==> src/rtl/irrigation_pkg.sv <==
// Shared state codes, tank-level constants and default timing parameters for irrigation_ctrl.
// Pure declarations; no latency, no flow control.
package irrigation_pkg;

    typedef enum logic [2:0] {
        S_IDLE     = 3'd0,
        S_FILL     = 3'd1,
        S_IRRIGATE = 3'd2,
        S_FAULT    = 3'd3
    } state_t;

    localparam logic [1:0] LVL_EMPTY = 2'b00;
    localparam logic [1:0] LVL_FULL  = 2'b11;

    localparam int DEB_CYCLES_DEF    = 8;
    localparam int MIN_ON_CYCLES_DEF = 16;
    localparam int FILL_TIMEOUT_DEF  = 64;

endpackage

==> src/rtl/irrigation_ctrl_debounce.sv <==
// Two-flop synchroniser plus run-length debounce for a slow asynchronous sensor.
// Latency 2 + DEB_CYCLES cycles from d_in change to d_db change; no backpressure.
module input_debounce #(
    parameter int DEB_CYCLES = 8
) (
    input  logic Clk,
    input  logic Rst,
    input  logic d_in,
    output logic d_db
);
    localparam int CW = $clog2(DEB_CYCLES + 1);

    logic          sync_a;
    logic          sync_b;
    logic [CW-1:0] run_cnt;

    // run_cnt counts consecutive synced samples that disagree with d_db
    always_ff @(posedge Clk) begin
        if (Rst) begin
            sync_a  <= 1'b0;
            sync_b  <= 1'b0;
            run_cnt <= '0;
            d_db    <= 1'b0;
        end else begin
            sync_a <= d_in;
            sync_b <= sync_a;
            if (sync_b == d_db) begin
                run_cnt <= '0;
            end else if (run_cnt == CW'(DEB_CYCLES - 1)) begin
                d_db    <= sync_b;
                run_cnt <= '0;
            end else begin
                run_cnt <= run_cnt + CW'(1);
            end
        end
    end

endmodule

==> src/rtl/irrigation_ctrl.sv <==
// Supervisory irrigation FSM: drives level-counter direction, inlet valve, sprinkler and fill fault.
// Outputs registered from next state (valid first cycle of new state); no backpressure. Option: RAIN_INHIBIT_EN.
module irrigation_ctrl
    import irrigation_pkg::*;
#(
    parameter int DEB_CYCLES    = DEB_CYCLES_DEF,
    parameter int MIN_ON_CYCLES = MIN_ON_CYCLES_DEF,
    parameter int FILL_TIMEOUT  = FILL_TIMEOUT_DEF
) (
    input  logic       Clk,
    input  logic       Rst,
    input  logic       Q1,
    input  logic       Q0,
    input  logic       dry_in,
    input  logic       rain_in,
    input  logic       fault_clr,
    output logic       Y,
    output logic       inlet_valve,
    output logic       sprinkler,
    output logic       fault,
    output logic [2:0] state_o
);
    localparam int FW = $clog2(FILL_TIMEOUT + 1);
    localparam int OW = $clog2(MIN_ON_CYCLES + 1);

    state_t        state;
    state_t        next_state;
    logic [FW-1:0] fill_tmr;
    logic [OW-1:0] on_tmr;
    logic [1:0]    level;
    logic          dry_db;
    logic          irrigate_ok;
    logic          rain_stop;

    assign level   = {Q1, Q0};
    assign state_o = state;

    input_debounce #(.DEB_CYCLES(DEB_CYCLES)) u_dry_db (
        .Clk  (Clk),
        .Rst  (Rst),
        .d_in (dry_in),
        .d_db (dry_db)
    );

`ifdef RAIN_INHIBIT_EN
    logic rain_db;

    input_debounce #(.DEB_CYCLES(DEB_CYCLES)) u_rain_db (
        .Clk  (Clk),
        .Rst  (Rst),
        .d_in (rain_in),
        .d_db (rain_db)
    );

    assign irrigate_ok = dry_db && !rain_db;
    assign rain_stop   = rain_db;
`else
    logic rain_unused;

    assign rain_unused = rain_in;
    assign irrigate_ok = dry_db;
    assign rain_stop   = 1'b0;
`endif

    always_comb begin
        next_state = state;
        case (state)
            S_IDLE: begin
                if (level == LVL_EMPTY)
                    next_state = S_FILL;
                else if (irrigate_ok)
                    next_state = S_IRRIGATE;
            end
            S_FILL: begin
                if (level == LVL_FULL)
                    next_state = S_IDLE;
                else if (fill_tmr == FW'(FILL_TIMEOUT - 1))
                    next_state = S_FAULT;
            end
            S_IRRIGATE: begin
                // an empty tank beats every other exit to protect the pump
                if (level == LVL_EMPTY)
                    next_state = S_FILL;
                else if (rain_stop)
                    next_state = S_IDLE;
                else if (!dry_db && (on_tmr >= OW'(MIN_ON_CYCLES - 1)))
                    next_state = S_IDLE;
            end
            S_FAULT: begin
                if (fault_clr)
                    next_state = S_IDLE;
            end
            default: next_state = S_IDLE;
        endcase
    end

    always_ff @(posedge Clk) begin
        if (Rst) begin
            state       <= S_IDLE;
            fill_tmr    <= '0;
            on_tmr      <= '0;
            Y           <= 1'b0;
            inlet_valve <= 1'b0;
            sprinkler   <= 1'b0;
            fault       <= 1'b0;
        end else begin
            state <= next_state;

            // timers sit at zero outside their state, so each starts at 0 on entry
            if (state == S_FILL) begin
                if (fill_tmr != FW'(FILL_TIMEOUT))
                    fill_tmr <= fill_tmr + FW'(1);
            end else begin
                fill_tmr <= '0;
            end

            if (state == S_IRRIGATE) begin
                if (on_tmr != OW'(MIN_ON_CYCLES))
                    on_tmr <= on_tmr + OW'(1);
            end else begin
                on_tmr <= '0;
            end

            case (next_state)
                S_FILL:     Y <= 1'b1;
                S_IRRIGATE: Y <= 1'b0;
                default:    Y <= Y;
            endcase
            inlet_valve <= (next_state == S_FILL);
            sprinkler   <= (next_state == S_IRRIGATE);
            fault       <= (next_state == S_FAULT);
        end
    end

endmodule
==> config.mk <==
export PLATFORM = ihp-sg13g2
export DESIGN_NAME = irrigation_ctrl
export DESIGN_NICKNAME = d
export VERILOG_FILES = /design/src/rtl/irrigation_pkg.sv /design/src/rtl/irrigation_ctrl_debounce.sv /design/src/rtl/irrigation_ctrl.sv
export SDC_FILE = /design/constraint.sdc
export NUM_CORES = 1
export LEC_CHECK = 0
export BUFFER_PORTS_ARGS = -buffer_cell sg13g2_buf_2
export CAP_MARGIN = 20
export CORE_MARGIN = 20
export CORE_UTILIZATION = 41
export CTS_BUF_LIST = sg13g2_buf_4 sg13g2_buf_8 sg13g2_buf_16
export DETAILED_ROUTE_END_ITERATION = 10
export PLACE_DENSITY_LB_ADDON = 0.1
export SKIP_LAST_GASP = 1
export SLEW_MARGIN = 10
export SYNTH_ARGS = -nofsm -noshare
export SYNTH_HDL_FRONTEND = slang
export SYNTH_SLANG_ARGS = --single-unit
==> constraint.sdc <==
create_clock -name Clk -period 2.45 [get_ports Clk]
set_input_delay 0.245 -clock Clk [delete_from_list [all_inputs] [get_ports Clk]]
set_output_delay 0.245 -clock Clk [all_outputs]
set_load 0.005 [all_outputs]
==> ihp-sg13g2_excerpts/config.mk <==
# Some lines of ihp-sg13g2/config.mk
# A value set with ?= is a default, which the design's own settings replace.
export DONT_USE_CELLS += \
sg13g2_lgcp_1 \
sg13g2_sighold \
sg13g2_slgcp_1 \
sg13g2_dfrbp_2
export IO_PLACER_V ?= Metal2
export IO_PLACER_H ?= Metal3
export CORE_MARGIN ?= 17.5
export PLACE_DENSITY ?= 0.65
export MIN_ROUTING_LAYER    ?= Metal2
export MAX_ROUTING_LAYER    ?= Metal5
==> ihp-sg13g2_excerpts/tech.lef <==
# Some lines of ihp-sg13g2/lef/sg13g2_tech.lef
LAYER Metal2
  TYPE ROUTING ;
  DIRECTION VERTICAL ;
  PITCH 0.48 ;
  WIDTH 0.20 ;
END Metal2
LAYER Metal3
  TYPE ROUTING ;
  DIRECTION HORIZONTAL ;
  PITCH 0.42 ;
  WIDTH 0.20 ;
END Metal3
LAYER Metal4
  TYPE ROUTING ;
  DIRECTION VERTICAL ;
  PITCH 0.48 ;
  WIDTH 0.20 ;
END Metal4
LAYER Metal5
  TYPE ROUTING ;
  DIRECTION HORIZONTAL ;
  PITCH 0.42 ;
  WIDTH 0.20 ;
END Metal5
# Some lines of ihp-sg13g2/lef/sg13g2_stdcell.lef
SITE CoreSite
  CLASS CORE ;
  SIZE 0.48 BY 3.78 ;
END CoreSite
==> ihp-sg13g2_excerpts/setRC.tcl <==
# Some lines of ihp-sg13g2/setRC.tcl
# kohm/um and pF/um, for estimates until the routed wires are extracted.
set_layer_rc -layer Metal2 -resistance 2.53519E-03 -capacitance 1.69121E-04
set_layer_rc -layer Metal3 -resistance 1.54329E-03 -capacitance 1.82832E-04
set_layer_rc -layer Metal4 -resistance 6.31424E-04 -capacitance 1.66454E-04
set_layer_rc -layer Metal5 -resistance 6.84051E-04 -capacitance 8.57431E-05
set_wire_rc -signal -resistance 2.07259E-03 -capacitance 1.73072E-04
set_wire_rc -clock -resistance 2.48603E-03 -capacitance 1.44812E-04
==> ihp-sg13g2_excerpts/cells.lib <==
/* An excerpt, not the whole library; the values are those that the flow read. It holds, for a
   selection of cell families, the type with the most instances after synthesis (run 1). Some cells
   of the worst setup path after layout (run 1) are included. Some of that path's arcs have their
   delay table, with only the index points near the path's slews and loads. Where several tables fit
   an arc's edges, the slowest sets its delay; tables that set no delay on this path are left out.
   Other cells, attributes and tables are omitted. */
/* ihp-sg13g2/lib/sg13g2_stdcell_typ_1p20V_25C.lib */
library (sg13g2_stdcell_typ_1p20V_25C) {
  delay_model : table_lookup;
  capacitive_load_unit (1,pf);
  leakage_power_unit : "1pW";
  time_unit : "1ns";
  voltage_unit : "1V";
  nom_temperature : 25;
  nom_voltage : 1.2;
  operating_conditions (sg13g2_stdcell_typ_1p20V_25C) {
    process : 1;
    temperature : 25;
    voltage : 1.2;
  }
  lu_table_template (TIMING_DELAY_7x7ds1) {
    variable_1 : input_net_transition;
    variable_2 : total_output_net_capacitance;
  }
  cell (sg13g2_a21o_1) {
    area : 12.7008;
    pin (X) {
      direction : "output";
      function : "((A1*A2)+B1)";
      timing () {
        related_pin : "A1";
        timing_sense : positive_unate;
        timing_type : combinational;
        when : "!B1";
        cell_rise (TIMING_DELAY_7x7ds1) {
          index_1 ("0.0966, 0.174, 0.3294, 0.6408");
          index_2 ("0.001, 0.0234");
          values ( \
            "0.116643, 0.187459", \
            "0.142067, 0.214006", \
            "0.179515, 0.252822", \
            "0.23237, 0.310828" \
          );
        }
      }
    }
    pin (A1) {
      direction : "input";
      capacitance : 0.00271758;
    }
    pin (A2) {
      direction : "input";
      capacitance : 0.00280734;
    }
    pin (B1) {
      direction : "input";
      capacitance : 0.00263163;
    }
  }
  cell (sg13g2_a221oi_1) {
    area : 14.5152;
    pin (Y) {
      direction : "output";
      function : "!((A1*A2)+(B1*B2)+C1)";
      timing () {
        related_pin : "A2";
        timing_sense : negative_unate;
        timing_type : combinational;
        when : "(A1 * B1 * !B2 * !C1)";
        cell_rise (TIMING_DELAY_7x7ds1) {
          index_1 ("0.0186, 0.0966, 0.174");
          index_2 ("0.001, 0.0234, 0.039");
          values ( \
            "0.118621, 0.318279, 0.455509", \
            "0.148888, 0.349803, 0.48724", \
            "0.16945, 0.373222, 0.510878" \
          );
        }
      }
    }
    pin (A1) {
      direction : "input";
      capacitance : 0.00296655;
    }
    pin (A2) {
      direction : "input";
      capacitance : 0.00300247;
    }
    pin (B1) {
      direction : "input";
      capacitance : 0.00292453;
    }
    pin (B2) {
      direction : "input";
      capacitance : 0.00302059;
    }
    pin (C1) {
      direction : "input";
      capacitance : 0.0028559;
    }
  }
  cell (sg13g2_dfrbpq_1) {
    area : 48.9888;
    cell_leakage_power : 510.516;
    pin (Q) {
      direction : "output";
      function : "IQ";
      timing () {
        related_pin : "CLK";
        timing_sense : non_unate;
        timing_type : rising_edge;
        cell_rise (TIMING_DELAY_7x7ds1) {
          index_1 ("0.0186, 0.0966");
          index_2 ("0.0234, 0.039, 0.0648");
          values ( \
            "0.221556, 0.264872, 0.336742", \
            "0.259702, 0.303134, 0.374646" \
          );
        }
      }
    }
    pin (CLK) {
      direction : "input";
      capacitance : 0.00276968;
    }
    pin (D) {
      direction : "input";
      capacitance : 0.00141962;
    }
    pin (RESET_B) {
      direction : "input";
      capacitance : 0.00508666;
    }
    ff (IQ,IQN) {
      clear : "RESET_B'";
      clocked_on : "CLK";
      next_state : "D";
    }
  }
  cell (sg13g2_nand2_1) {
    area : 7.2576;
    cell_leakage_power : 81.2456;
    pin (Y) {
      direction : "output";
      function : "!(A*B)";
    }
    pin (A) {
      direction : "input";
      capacitance : 0.00288593;
    }
    pin (B) {
      direction : "input";
      capacitance : 0.00297812;
    }
  }
  cell (sg13g2_nand2b_2) {
    area : 14.5152;
    pin (Y) {
      direction : "output";
      function : "!(!A_N*B)";
      timing () {
        related_pin : "A_N";
        timing_sense : positive_unate;
        timing_type : combinational;
        cell_fall (TIMING_DELAY_7x7ds1) {
          index_1 ("0.0966, 0.174, 0.3294");
          index_2 ("0.001, 0.0468");
          values ( \
            "0.122387, 0.226631", \
            "0.148539, 0.254066", \
            "0.18721, 0.295218" \
          );
        }
      }
    }
    pin (A_N) {
      direction : "input";
      capacitance : 0.00219968;
    }
    pin (B) {
      direction : "input";
      capacitance : 0.00561566;
    }
  }
  cell (sg13g2_nand4_1) {
    area : 10.8864;
    pin (Y) {
      direction : "output";
      function : "!(A*B*C*D)";
      timing () {
        related_pin : "D";
        timing_sense : negative_unate;
        timing_type : combinational;
        cell_fall (TIMING_DELAY_7x7ds1) {
          index_1 ("0.0186, 0.0966, 0.174");
          index_2 ("0.001, 0.0234");
          values ( \
            "0.0829563, 0.26089", \
            "0.108794, 0.289985", \
            "0.1265, 0.313436" \
          );
        }
      }
    }
    pin (A) {
      direction : "input";
      capacitance : 0.00287103;
    }
    pin (B) {
      direction : "input";
      capacitance : 0.00301034;
    }
    pin (C) {
      direction : "input";
      capacitance : 0.00302907;
    }
    pin (D) {
      direction : "input";
      capacitance : 0.00299934;
    }
  }
  cell (sg13g2_nor2_1) {
    area : 7.2576;
    cell_leakage_power : 82.9235;
    pin (Y) {
      direction : "output";
      function : "!(A+B)";
    }
    pin (A) {
      direction : "input";
      capacitance : 0.00304068;
    }
    pin (B) {
      direction : "input";
      capacitance : 0.00291906;
    }
  }
  cell (sg13g2_xnor2_1) {
    area : 14.5152;
    cell_leakage_power : 194.767;
    pin (Y) {
      direction : "output";
      function : "!(A^B)";
    }
    pin (A) {
      direction : "input";
      capacitance : 0.00562179;
    }
    pin (B) {
      direction : "input";
      capacitance : 0.00508831;
    }
  }
}
# --- Word level (Yosys, flattened, before mapping) ---
# Cells that the tools add are included.
totals:
  regBits: 26
  wordCells: 48
classes:
  add_sub_neg: 3
  magnitude_cmp: 1
  n_eq_ne: 12
  n_mux: 9
  bitwise: 3
  n_reduce_logical: 9
op_table:
  columns: ["op", "count"]
  rows:
  - ["3-bit 2-to-1 mux", 7]
  - ["3-bit by 2-bit == test with 1-bit output, second input constant", 4]
  - ["3-bit case mux with 4 select lines", 1]
  - ["7-bit by 1-bit adder with 7-bit output, second input constant", 1]
  - ["7-bit by 6-bit == test with 1-bit output, second input constant", 1]
  - ["7-bit != test, second input constant", 1]
  - ["3-bit by 1-bit == test with 1-bit output, second input constant", 2]
  - ["5-bit by 1-bit adder with 5-bit output, second input constant", 1]
  - ["5-bit by 4-bit greater-or-equal comparator with 1-bit output, second input constant", 1]
  - ["5-bit != test, second input constant", 1]
  - ["4-bit by 1-bit adder with 4-bit output, second input constant", 1]
  - ["4-bit by 3-bit == test with 1-bit output, second input constant", 1]
  - ["2-bit OR reduction", 2]
  - ["3-bit zero test", 1]
  - ["1-bit inverter", 3]
  - ["3-bit OR reduction", 1]
  - ["2-bit == test, second input constant", 1]
  - ["2-bit zero test", 1]
  - ["1-bit case mux with 2 select lines", 1]
  - ["2-bit AND reduction", 1]
  - ["2-bit nonzero test", 1]
  - ["1-bit == test", 1]
  - ["1-bit logical AND", 1]
  - ["1-bit zero test", 1]

# --- Depth between registers and ports, before layout ---
# Gate-level depths: netlist (run 1).
logic_depth:
  word_depth: 7
  ltp_mapped: 4
  mapped_depth_nobuf: 4

# --- Cells and area by module ---
# Synthesis (run 1) repeated with hierarchy kept, for this count alone.
hier_totals:
  hier_cells: 116
  area_unflattened_um2: 2095.6
modules_own_cells:
  columns: ["module", "n_inst", "cells_each", "area_per_inst_um2", "seq_area_each_um2"]
  rows:
  - ["irrigation_ctrl", 1, 91, 1574.9, 881.8]
  - ["input_debounce", 1, 25, 520.7, 342.9]

# --- Worst setup path before layout (run 1) ---
# Ideal clock, no wire load.
synth_path:
  path_kind: "register to register"
  startpoint: "reg on_tmr[0]"
  endpoint: "reg Y"
  t_arrival_ns: 0.869
  required_ns: 2.332
  slack_ns: 1.463
  path_stages_with_launch: 5
  synth_period_minus_slack_ns: 0.987
  cell_sequence: "dfrbpq_1 nand4_1 nand2b_2 a221oi_1 a21o_1"
synth_via:
  elab_chain_cells: 7
  word_cells_on_any_way: 9
  classes_between: "order compare (1); eq/ne (2); mux (4); reduce/logical (2)"
synth_rtl:
  columns: ["element", "line", "source"]
  rows:
  - ["from (decl)", "irrigation_ctrl.sv:29", "logic [OW-1:0] on_tmr;"]
  - ["from (signal assigned)", "irrigation_ctrl.sv:119", "on_tmr <= on_tmr + OW'(1);"]
  - ["5-bit by 4-bit greater-or-equal comparator with 1-bit output *", "irrigation_ctrl.sv:86", "else if (!dry_db && (on_tmr >= OW'(MIN_ON_CYCLES - 1)))"]
  - ["1-bit logical AND *", "irrigation_ctrl.sv:86", null]
  - ["3-bit 2-to-1 mux *", "irrigation_ctrl.sv:86", null]
  - ["3-bit 2-to-1 mux *", "irrigation_ctrl.sv:82", "if (level == LVL_EMPTY)"]
  - ["3-bit case mux with 4 select lines *", "irrigation_ctrl.sv:67", "case (state)"]
  - ["3-bit by 2-bit == test with 1-bit output / 3-bit by 1-bit == test with 1-bit output (equally long branches)", "irrigation_ctrl.sv:124", "case (next_state)"]
  - ["1-bit case mux with 2 select lines / 2-bit nonzero test (equally long branches)", null, null]
  - ["to (signal assigned)", "irrigation_ctrl.sv:125", "S_FILL: Y <= 1'b1;"]
  - ["to (signal assigned)", "irrigation_ctrl.sv:126", "S_IRRIGATE: Y <= 1'b0;"]
  - ["to (signal assigned)", "irrigation_ctrl.sv:127", "default: Y <= Y;"]
  - ["to (decl)", "irrigation_ctrl.sv:17", "output logic Y,"]
# Mark *: on every way between the ends. The rest lies on a longest branch, timed or not.
# A chain may end at the register's enable or synchronous reset.

# --- Final worst setup path (run 1) ---
# Same ends and word-level chain as after synthesis.

# --- Use of the excerpt's cells after synthesis (run 1) ---
synth_cell_usage:
  columns: ["lib_cell", "count", "total_area_um2"]
  rows:
  - ["dfrbpq_1", 25, 1224.7]
  - ["nor2_1", 20, 145.2]
  - ["xnor2_1", 7, 101.6]
  - ["nand2_1", 7, 50.8]
  - ["a221oi_1", 3, 43.5]
  - ["nand4_1", 2, 21.8]
  - ["nand2b_2", 1, 14.5]
  - ["a21o_1", 1, 12.7]
  - ["types not in the excerpt (16)", 43, 401.0]
  - ["total", 109, 2015.8]

# --- Cell delays on the worst setup path of the routed design (run 1) ---
# Loads are pin plus wire capacitance. Wire resistance can move a delay away from a plain table lookup.
layout_launch:
  path_kind: "register to register"
  launch_clk_at_ns: 0.1914
layout_arcs:
  columns: ["lib_cell", "arc", "edge_in_out", "input_wire_delay_ns", "in_slew_ns", "fanout", "load_cap_pF", "arc_delay_ns", "out_arrival_ns"]
  rows:
  - ["dfrbpq_1", "CLK to Q", "rise to rise", 0.0000, 0.0468, 5, 0.0238, 0.2362, 0.4276]
  - ["nand4_1", "D to Y", "rise to fall", 0.0004, 0.1026, 2, 0.0115, 0.1955, 0.6235]
  - ["nand2b_2", "A_N to Y", "fall to fall", 0.0002, 0.1627, 3, 0.0149, 0.1767, 0.8004]
  - ["a221oi_1", "A2 to Y", "fall to rise", 0.0002, 0.0593, 4, 0.0176, 0.2827, 1.0834]
  - ["a21o_1", "A1 to X", "rise to rise", 0.0001, 0.2758, 1, 0.0030, 0.1733, 1.2567]
layout_path_end:
  t_arrival_ns: 1.2567
  required_ns: 2.5232
  slack_ns: 1.2665

==> results of run 1 <==
[stage by stage]
step	std cells	cell area, um^2	power (W)	hold WS, ns
floorplan	133	2190	0.0005791	0.2432
global placement	143	2283	0.0005877	0.2483
detailed placement	143	2283	0.0005878	0.2516
CTS	151	2371	0.0007504	0.1993
global route	151	2371	0.0007670	0.1948
finish	151	2371	0.0007460	0.2055
[worst register-to-register path, stage by stage, from the launching register on]
cell and delay, ns:
dfrbpq_1 0.24, nand4_1 0.20, nand2b_2 0.18, a221oi_1 0.28, a21o_1 0.17
[power by group]
group / internal (W) / total, W / switching [W]
clock: 0.0000791 / 0.000165 / 0.0000858
combinational: 0.00000867 / 0.0000208 / 0.0000121
sequential: 0.000557 / 0.000560 / 0.00000301
total: 0.000645 / 0.000746 / 0.000101
[sequential cells by signal, summed over array words and instances, names as in the netlist, 2 cells and up]
name              count
u_dry_db.run_cnt      4
state_o               2
on_tmr                5
fill_tmr              7
[kinds of logic after synthesis]
family	after synthesis	synth area share
other	2	0.007201
AO/OA/AOI/OAI	9	0.05041
buffers and inverters	8	0.02340
AND/OR/NAND/NOR	52	0.2178
XOR/XNOR	13	0.09361
flip-flops	25	0.6076
[layout by cell type, fill, tap and decap left out, types with 2 or more instances in the layout]
cell / instances
tiehi: 25
xor2_1: 6
nor4_1: 2
xnor2_1: 7
and2_1: 3
o21ai_1: 3
inv_1: 9
buf_2: 11
nand3_1: 4
nand2b_1: 4
a21oi_1: 2
nor2_1: 20
buf_4: 5
nand4_1: 2
nor2b_1: 4
nand2_1: 7
a221oi_1: 3
dfrbpq_1: 25
nor3_1: 3
[path summary, 6_finish.rpt]
path | slack, ns | start | cells after the start | end
setup / recovery | 1.27 | on_tmr[0] | 4 | Y
hold / removal | 0.21 | dry_in | 2 | u_dry_db.sync_a
setup reg to reg | 1.27 | on_tmr[0] | 4 | Y
hold reg to reg | 0.26 | u_dry_db.sync_a | 1 | u_dry_db.sync_b
[routing by layer]
metal / track usage / vias up
Metal4: 0 / 0
Metal1: - / 433
Metal5: 0 / -
Metal3: 0.05288 / 18
Metal2: 0.08955 / 306
[final cells by class]
cell class,count,area (um^2),area share
Sequential cell,25,1225,0.5165
Multi-Input combinational cell,74,729.4,0.3076
Tie cell,26,188.7,0.07957
Timing Repair Buffer,11,99.79,0.04208
Clock buffer,5,72.58,0.03060
Inverter,7,39.92,0.01683
Clock inverter,3,16.33,0.006886
==> flow_metrics.tcl, run 1 <==
set metrics [dict create \
    status "finished, final reports clean" \
    drt_first_pass_iters 4 \
    ys_seq_area_frac 0.6076 \
    grt_util_all_layers 0.03445 \
    tap_cells 0 \
    n_antenna_cell 0 \
    min_period_over_period 0.4831 \
    crit_buf_inv 0 \
    required_ns 2.52 \
    drv_fanout 0 \
    drtIter0Drc 30 \
    crit_family "compound AO/OA/AOI/OAI gates" \
    cts_tree "done" \
    powerDensity_nw_per_um2 314.6 \
    syn-instance-count 109 \
    grt_max_degree 9 \
    postCtsSetupBuffers 0 \
    maxCapViolCount 0 \
    port_buffers 11 \
    gp_congestion 0.4635 \
    max_slew_margin 0.8900 \
    via_per_inst 5.013 \
    final_antenna_net_count 0 \
    synth_commonest_cells "25 x dfrbpq_1, 20 x nor2_1, 7 x nand2_1, 7 x xnor2_1" \
    wl_metal2_mm 1.575 \
    hpwl_mm 2.129 \
    route.vias.total 757 \
    wl_mm 2.773 \
    hold_violations 0 \
    path_cells "nand4_1 -> nand2b_2 -> a221oi_1 -> a21o_1" \
    setup_viol 0 \
    cp-start-kind "flop" \
    coreArea_um2 4473 \
    layout-drive-gt1-share 0.1192 \
    path_class "flop to flop" \
    area_growth_syn_to_layout_pct 17.64 \
    wl_per_cell_um 18.36 \
    slowest_stage "a221oi_1" \
    fmax_ghz 0.8450 \
    cts_sinks 25 \
    critPathMaxFanout 5 \
    finalWorstSetupSlack_ns 1.267 \
    fin_setup_tns_ns 0 \
    gr-total-overflow 0 \
    numCtsBuffers 5 \
    clk_path_buf_depth 2 \
    start_util 0.4507 \
    slowest_delay_ns 0.28 \
    fin_util 0.5302 \
    synth.most_common_cell "dfrbpq_1" \
    drc 0 \
    htree_levels 2 \
    grt_setup_unrepaired "false" \
    worstPathArrival_ns 1.26 \
    wl_metal3_mm 1.119 \
    period_needed_ns 1.184 \
    die_h_um 110.1 \
    die-area_um2 12130 \
    wl_metal4_um 77 \
    root_buffer "buf_4" \
    antenna_found_initial 0 \
    ys_ff_latch 25 \
    avgSynthCellArea_um2 18.49 \
    grt_first_pass_wirelength_mm 4.500 \
    dp_slack_ns 1.293 \
    crit_path_end_kind "flop" \
    row_count 17 \
    cts-resized-gates 0 \
    clk_pin_slew_ns 0.05 \
    synth_flop_cell "dfrbpq_1" \
    synth_top_area_cell "dfrbpq_1" \
    die_width_um 110.1 \
    drv_slew 0 \
    ctsHoldBuffers 0 \
    hold_class "input port to flop" \
    synthTopCellsByArea "dfrbpq_1 61%, nor2_1 7.2%, xnor2_1 5.0%" \
    leakage_nw 138.1 \
    top_layer_used "Metal4" \
    ys_warn_count 1 \
    first_global_vias 764 \
    fill_cells 258 \
    final.setup_skew_ns 0.004384 \
    synth_cell_types 24 \
    clk_latency_ns 0.19 \
    max-vdd-ir-drop_v 0.001053 \
    synth_top_area_frac 0.6076 \
    netlist_area_um2 2016 \
    tightest_slew_ns 0.2758 \
    ios 14 \
    nets 157 \
]
(Power assumes the default switching activity.)
==> run 2, diff against run 1 <==
Clock period 2.45 ns to 1.05 ns, I/O delays scaled along.
==> flow_metrics.tcl, run 2 (synthesized netlist as in run 1, its figures left out) <==
set metrics [dict create \
    critPathMaxFanout 4 \
    worstPathArrival_ns 1.04 \
    htree_levels 2 \
    dpl-instance-area_um2 2370 \
    die_width_um 110.1 \
    route.vias.total 781 \
    hold_violations 0 \
    final.setup_skew_ns 0.002796 \
    reg2regPathDepth 5 \
    min_period_over_period 0.9228 \
    n_antenna_cell 0 \
    top_register "fill_tmr" \
    final_cell_mix "25 x dfrbpq_1, 25 x tiehi, 20 x nor2_1" \
    row_count 17 \
    clk_pin_slew_ns 0.05 \
    whs_endpoint "u_dry_db.sync_a" \
    setup_viol 0 \
    hpwl_mm 2.191 \
    tap_cells 0 \
    port_buffers 11 \
    drc 0 \
    grt_first_pass_wirelength_mm 4.658 \
    grt_setup_unrepaired "true" \
    wl_per_cell_um 16.59 \
    clk_latency_ns 0.19 \
    ctsHoldBuffers 0 \
    fmax_ghz 1.032 \
    fin_util 0.5566 \
    start_util 0.4507 \
    hold_depth 2 \
    ios 14 \
    tightest_slew_ns 0.2485 \
    grt_max_degree 9 \
    final_antenna_net_count 0 \
    numCtsBuffers 5 \
    drv_fanout 0 \
    gr-total-overflow 0 \
    r2r-end "Y" \
    period_needed_ns 0.9690 \
    via_per_inst 4.705 \
    fin_setup_tns_ns 0 \
    cts_tree "done" \
    max_slew_margin 0.9009 \
    path_class "flop to flop" \
    powerDensity_nw_per_um2 699.7 \
    worst-r2r-setup-slack_ns 0.08 \
    r2r_start "on_tmr[1]" \
    clk_path_buf_depth 2 \
    required_ns 1.13 \
    gp_congestion 0.4636 \
    nets 172 \
    largestRegisters "fill_tmr x7, on_tmr x5, u_dry_db.run_cnt x4" \
    crit_path_end_kind "flop" \
    first_global_vias 827 \
    grt_util_all_layers 0.03504 \
    layout-drive-gt1-share 0.1205 \
    drt_first_pass_iters 4 \
    fill_cells 244 \
    finalWorstSetupSlack_ns 0.08101 \
    hold_start "dry_in" \
    wl_mm 2.754 \
    cts_sinks 25 \
    die_h_um 110.1 \
    cp-start-kind "flop" \
    area_growth_syn_to_layout_pct 23.49 \
    maxCapViolCount 0 \
    coreArea_um2 4473 \
    drv_slew 0 \
    final_area_um2 2489 \
    root_buffer "buf_4" \
    status "finished, final reports clean" \
    dp_slack_ns 0.01623 \
    largest_register_ffs 7 \
    max-vdd-ir-drop_v 0.008139 \
    leakage_nw 134.0 \
    die-area_um2 12130 \
    hold_class "input port to flop" \
    antenna_found_initial 0 \
    drtIter0Drc 47 \
]
run 2: area by class of cell:
cell class              count  area, um^2  share of cell area
flip-flops and latches     25        1225              0.4920
multi-input cells          74       736.6              0.2959
repair buffers             26       210.5             0.08455
tie cells                  26       188.7             0.07580
clock buffers               5       72.58             0.02915
inverters                   7       39.92             0.01603
clock inverters             3       16.33            0.006560
run 2: what timing repair did:
| item | CTS | global route |
|---|---|---|
| gates resized for setup | 0 | 1 |
| pin swaps | 1 | 1 |
| setup buffers | 1 | 2 |
| endpoints found under the setup margin | 1 | 2 |
run 2: layer usage:
metal	wire (um)	track usage
Metal3	1156	0.05672
Metal4	34	0
Metal5	0	0
Metal2	1563	0.08720
run 2: where the power goes:
group / switching [W] / internal (W) / total (W)
sequential: 0.00000618 / 0.00130 / 0.00131
clock: 0.000201 / 0.000184 / 0.000386
combinational: 0.0000290 / 0.0000207 / 0.0000497
total: 0.000237 / 0.00151 / 0.00174
run 2: worst max path at each step:
stage / to / cells after the start / startpoint
after detailed placement: Y / 4 / on_tmr[0]
after global routing: Y / 5 / on_tmr[1]
after global placement: Y / 4 / on_tmr[0]
after floorplan: Y / 4 / on_tmr[0]
final: Y / 5 / on_tmr[1]
after CTS: state_o[1] / 6 / fill_tmr[3]
run 2: worst max-delay path, stage by stage (launching register included):
cell,delay (ns)
dfrbpq_1,0.19
nand4_1,0.14
nand2b_2,0.15
a221oi_1,0.15
buf_2,0.13
a21o_1,0.10
run 2: per-stage QoR:
stage,power [W],cells,hold WS [ns]
CTS,0.001758,164,0.06946
global route,0.001804,166,0.07145
finish,0.001742,166,0.07216
detailed placement,0.001373,155,0.2554
global placement,0.001372,155,0.2487
floorplan,0.001351,133,0.1577
==> run 3, diff against run 2 <==
Clock period 1.05 ns to 1.2 ns, I/O delays scaled along.
==> flow_metrics.tcl, run 3 (synthesized netlist as in run 1, its figures left out) <==
set metrics [dict create \
    status "finished, final reports clean" \
    crit_path_end_kind "flop" \
    min_period_over_period 0.9053 \
    cp.depth 4 \
    hold_start "dry_in" \
    slowest_stage "a221oi_1" \
    fill_cells 270 \
    gr-total-overflow 0 \
    wl_mm 2.615 \
    grt_setup_unrepaired "false" \
    cp-start-kind "flop" \
    max-vdd-ir-drop_v 0.004663 \
    finalWorstSetupSlack_ns 0.1137 \
    nets 159 \
    drv_slew 0 \
    wl_per_cell_um 17.09 \
    instances_no_fill 153 \
    required_ns 1.28 \
    internal_power_w 0.001317 \
    crit_buf_inv 0 \
    area_growth_syn_to_layout_pct 18.36 \
    hold_class "input port to flop" \
    clk_latency_ns 0.19 \
    start_util 0.4507 \
    slowest_delay_ns 0.25 \
    worstPathArrival_ns 1.16 \
    top_register "fill_tmr" \
    drt_first_pass_iters 3 \
    leakage_nw 135.2 \
    grt_first_pass_wirelength_mm 4.298 \
    max_slew_margin 0.9014 \
    largest_register_ffs 7 \
    drv_fanout 0 \
    drtIter0Drc 40 \
    ios 14 \
    via_per_inst 4.948 \
    critPathMaxFanout 4 \
    tap_cells 0 \
    power.total_w 0.001520 \
    drc 0 \
    grt_util_all_layers 0.03292 \
    fmax_ghz 0.9205 \
    postCtsSetupBuffers 0 \
    dp_slack_ns 0.1312 \
    swShare 0.1336 \
    numCtsBuffers 5 \
    n_antenna_cell 0 \
    cts_sinks 25 \
    r2r_start "on_tmr[2]" \
    period_needed_ns 1.086 \
    grt_max_degree 9 \
    hpwl_mm 2.042 \
    htree_levels 2 \
    dp_cells 145 \
    cts_tree "done" \
    maxCapViolCount 0 \
    final_cell_mix "25 x dfrbpq_1, 25 x tiehi, 20 x nor2_1" \
    gp_congestion 0.4635 \
    final_antenna_net_count 0 \
    row_count 17 \
    crit_family "compound AO/OA/AOI/OAI gates" \
    die_width_um 110.1 \
    first_global_vias 784 \
    layout-drive-gt1-share 0.1176 \
    crit_start "on_tmr[2]" \
    largestRegisters "fill_tmr x7, on_tmr x5, u_dry_db.run_cnt x4" \
    p_comb_frac 0.027 \
    tightest_slew_ns 0.2473 \
    switchingPower_w 0.0002030 \
    clkPwrFrac 0.220 \
    coreArea_um2 4473 \
    hold_violations 0 \
    antenna_found_initial 0 \
    die_h_um 110.1 \
    final.setup_skew_ns 0.004764 \
    path_class "flop to flop" \
    root_buffer "buf_4" \
    seq_power_share 0.752 \
    route.vias.total 757 \
    powerDensity_nw_per_um2 637.0 \
    fin_setup_tns_ns 0 \
    setup_viol 0 \
    clk_pin_slew_ns 0.05 \
    clk_path_buf_depth 2 \
    path_cells "nand4_1 -> nand2b_2 -> a221oi_1 -> a21o_1" \
    reg2regPathDepth 4 \
    hold_depth 2 \
    port_buffers 11 \
    die-area_um2 12130 \
]
## run 3: cell types whose count changed in the layout (fill, tap and decap cells not counted)
cell,change
buf_1,-12
buf_2,-1
nor3_1,+1
nor3_2,-1
## run 3: final cells by class
class	count	area, um^2	area share
sequential	25	1225	0.5133
multi-input combinational	74	729.4	0.3057
tie	26	188.7	0.07909
timing repair buffer	13	114.3	0.04791
clock buffer	5	72.58	0.03042
inverter	7	39.92	0.01673
clock inverter	3	16.33	0.006844
## run 3: final timing paths
| check | end | slack, ns |
|---|---|---|
| worst max-delay path | Y | 0.11 |
| worst min-delay path | u_dry_db.sync_a | 0.08 |
| worst min register to register | u_dry_db.sync_b | 0.27 |
| worst max register to register | Y | 0.11 |
## run 3: worst register-to-register path: cells and delay by family (launching register included)
family | cells | stage delay, ns
flops | 1 | 0.23
compound gates | 2 | 0.41
simple gates | 2 | 0.33
## run 3: routing by layer
metal / vias to the layer above / share of wire / routed length, um / track usage
Metal3: 4 / 0.43 / 1121 / 0.05288
Metal4: 0 / 0.0050 / 13 / 0
Metal5: - / 0 / 0 / 0
Metal1: 439 / - / - / -
Metal2: 314 / 0.57 / 1480 / 0.08248
## run 3: power groups by stage
stage / Combinational [W] / Clock (W) / Sequential, W
2_1_floorplan: 0.0000246 / 0 / 0.00116
3_3_place_gp: 0.0000411 / 0 / 0.00116
3_5_place_dp: 0.0000411 / 0 / 0.00116
4_1_cts: 0.0000413 / 0.000350 / 0.00114
5_1_grt: 0.0000474 / 0.000381 / 0.00114
6_report: 0.0000415 / 0.000335 / 0.00114
## run 3: metrics by stage
stage	hold slack (ns)	util	area, um^2
floorplan	0.1727	-	2190
global placement	0.2559	0.5136	2297
detailed placement	0.2596	0.5136	2297
CTS	0.07339	0.5335	2386
global route	0.06501	0.5335	2386
finish	0.07727	0.5335	2386
## run 3: timing repair
action                     4_1_cts  5_1_grt
setup endpoints to repair        0        1
hold buffers                     0        0
resized for setup                0        0
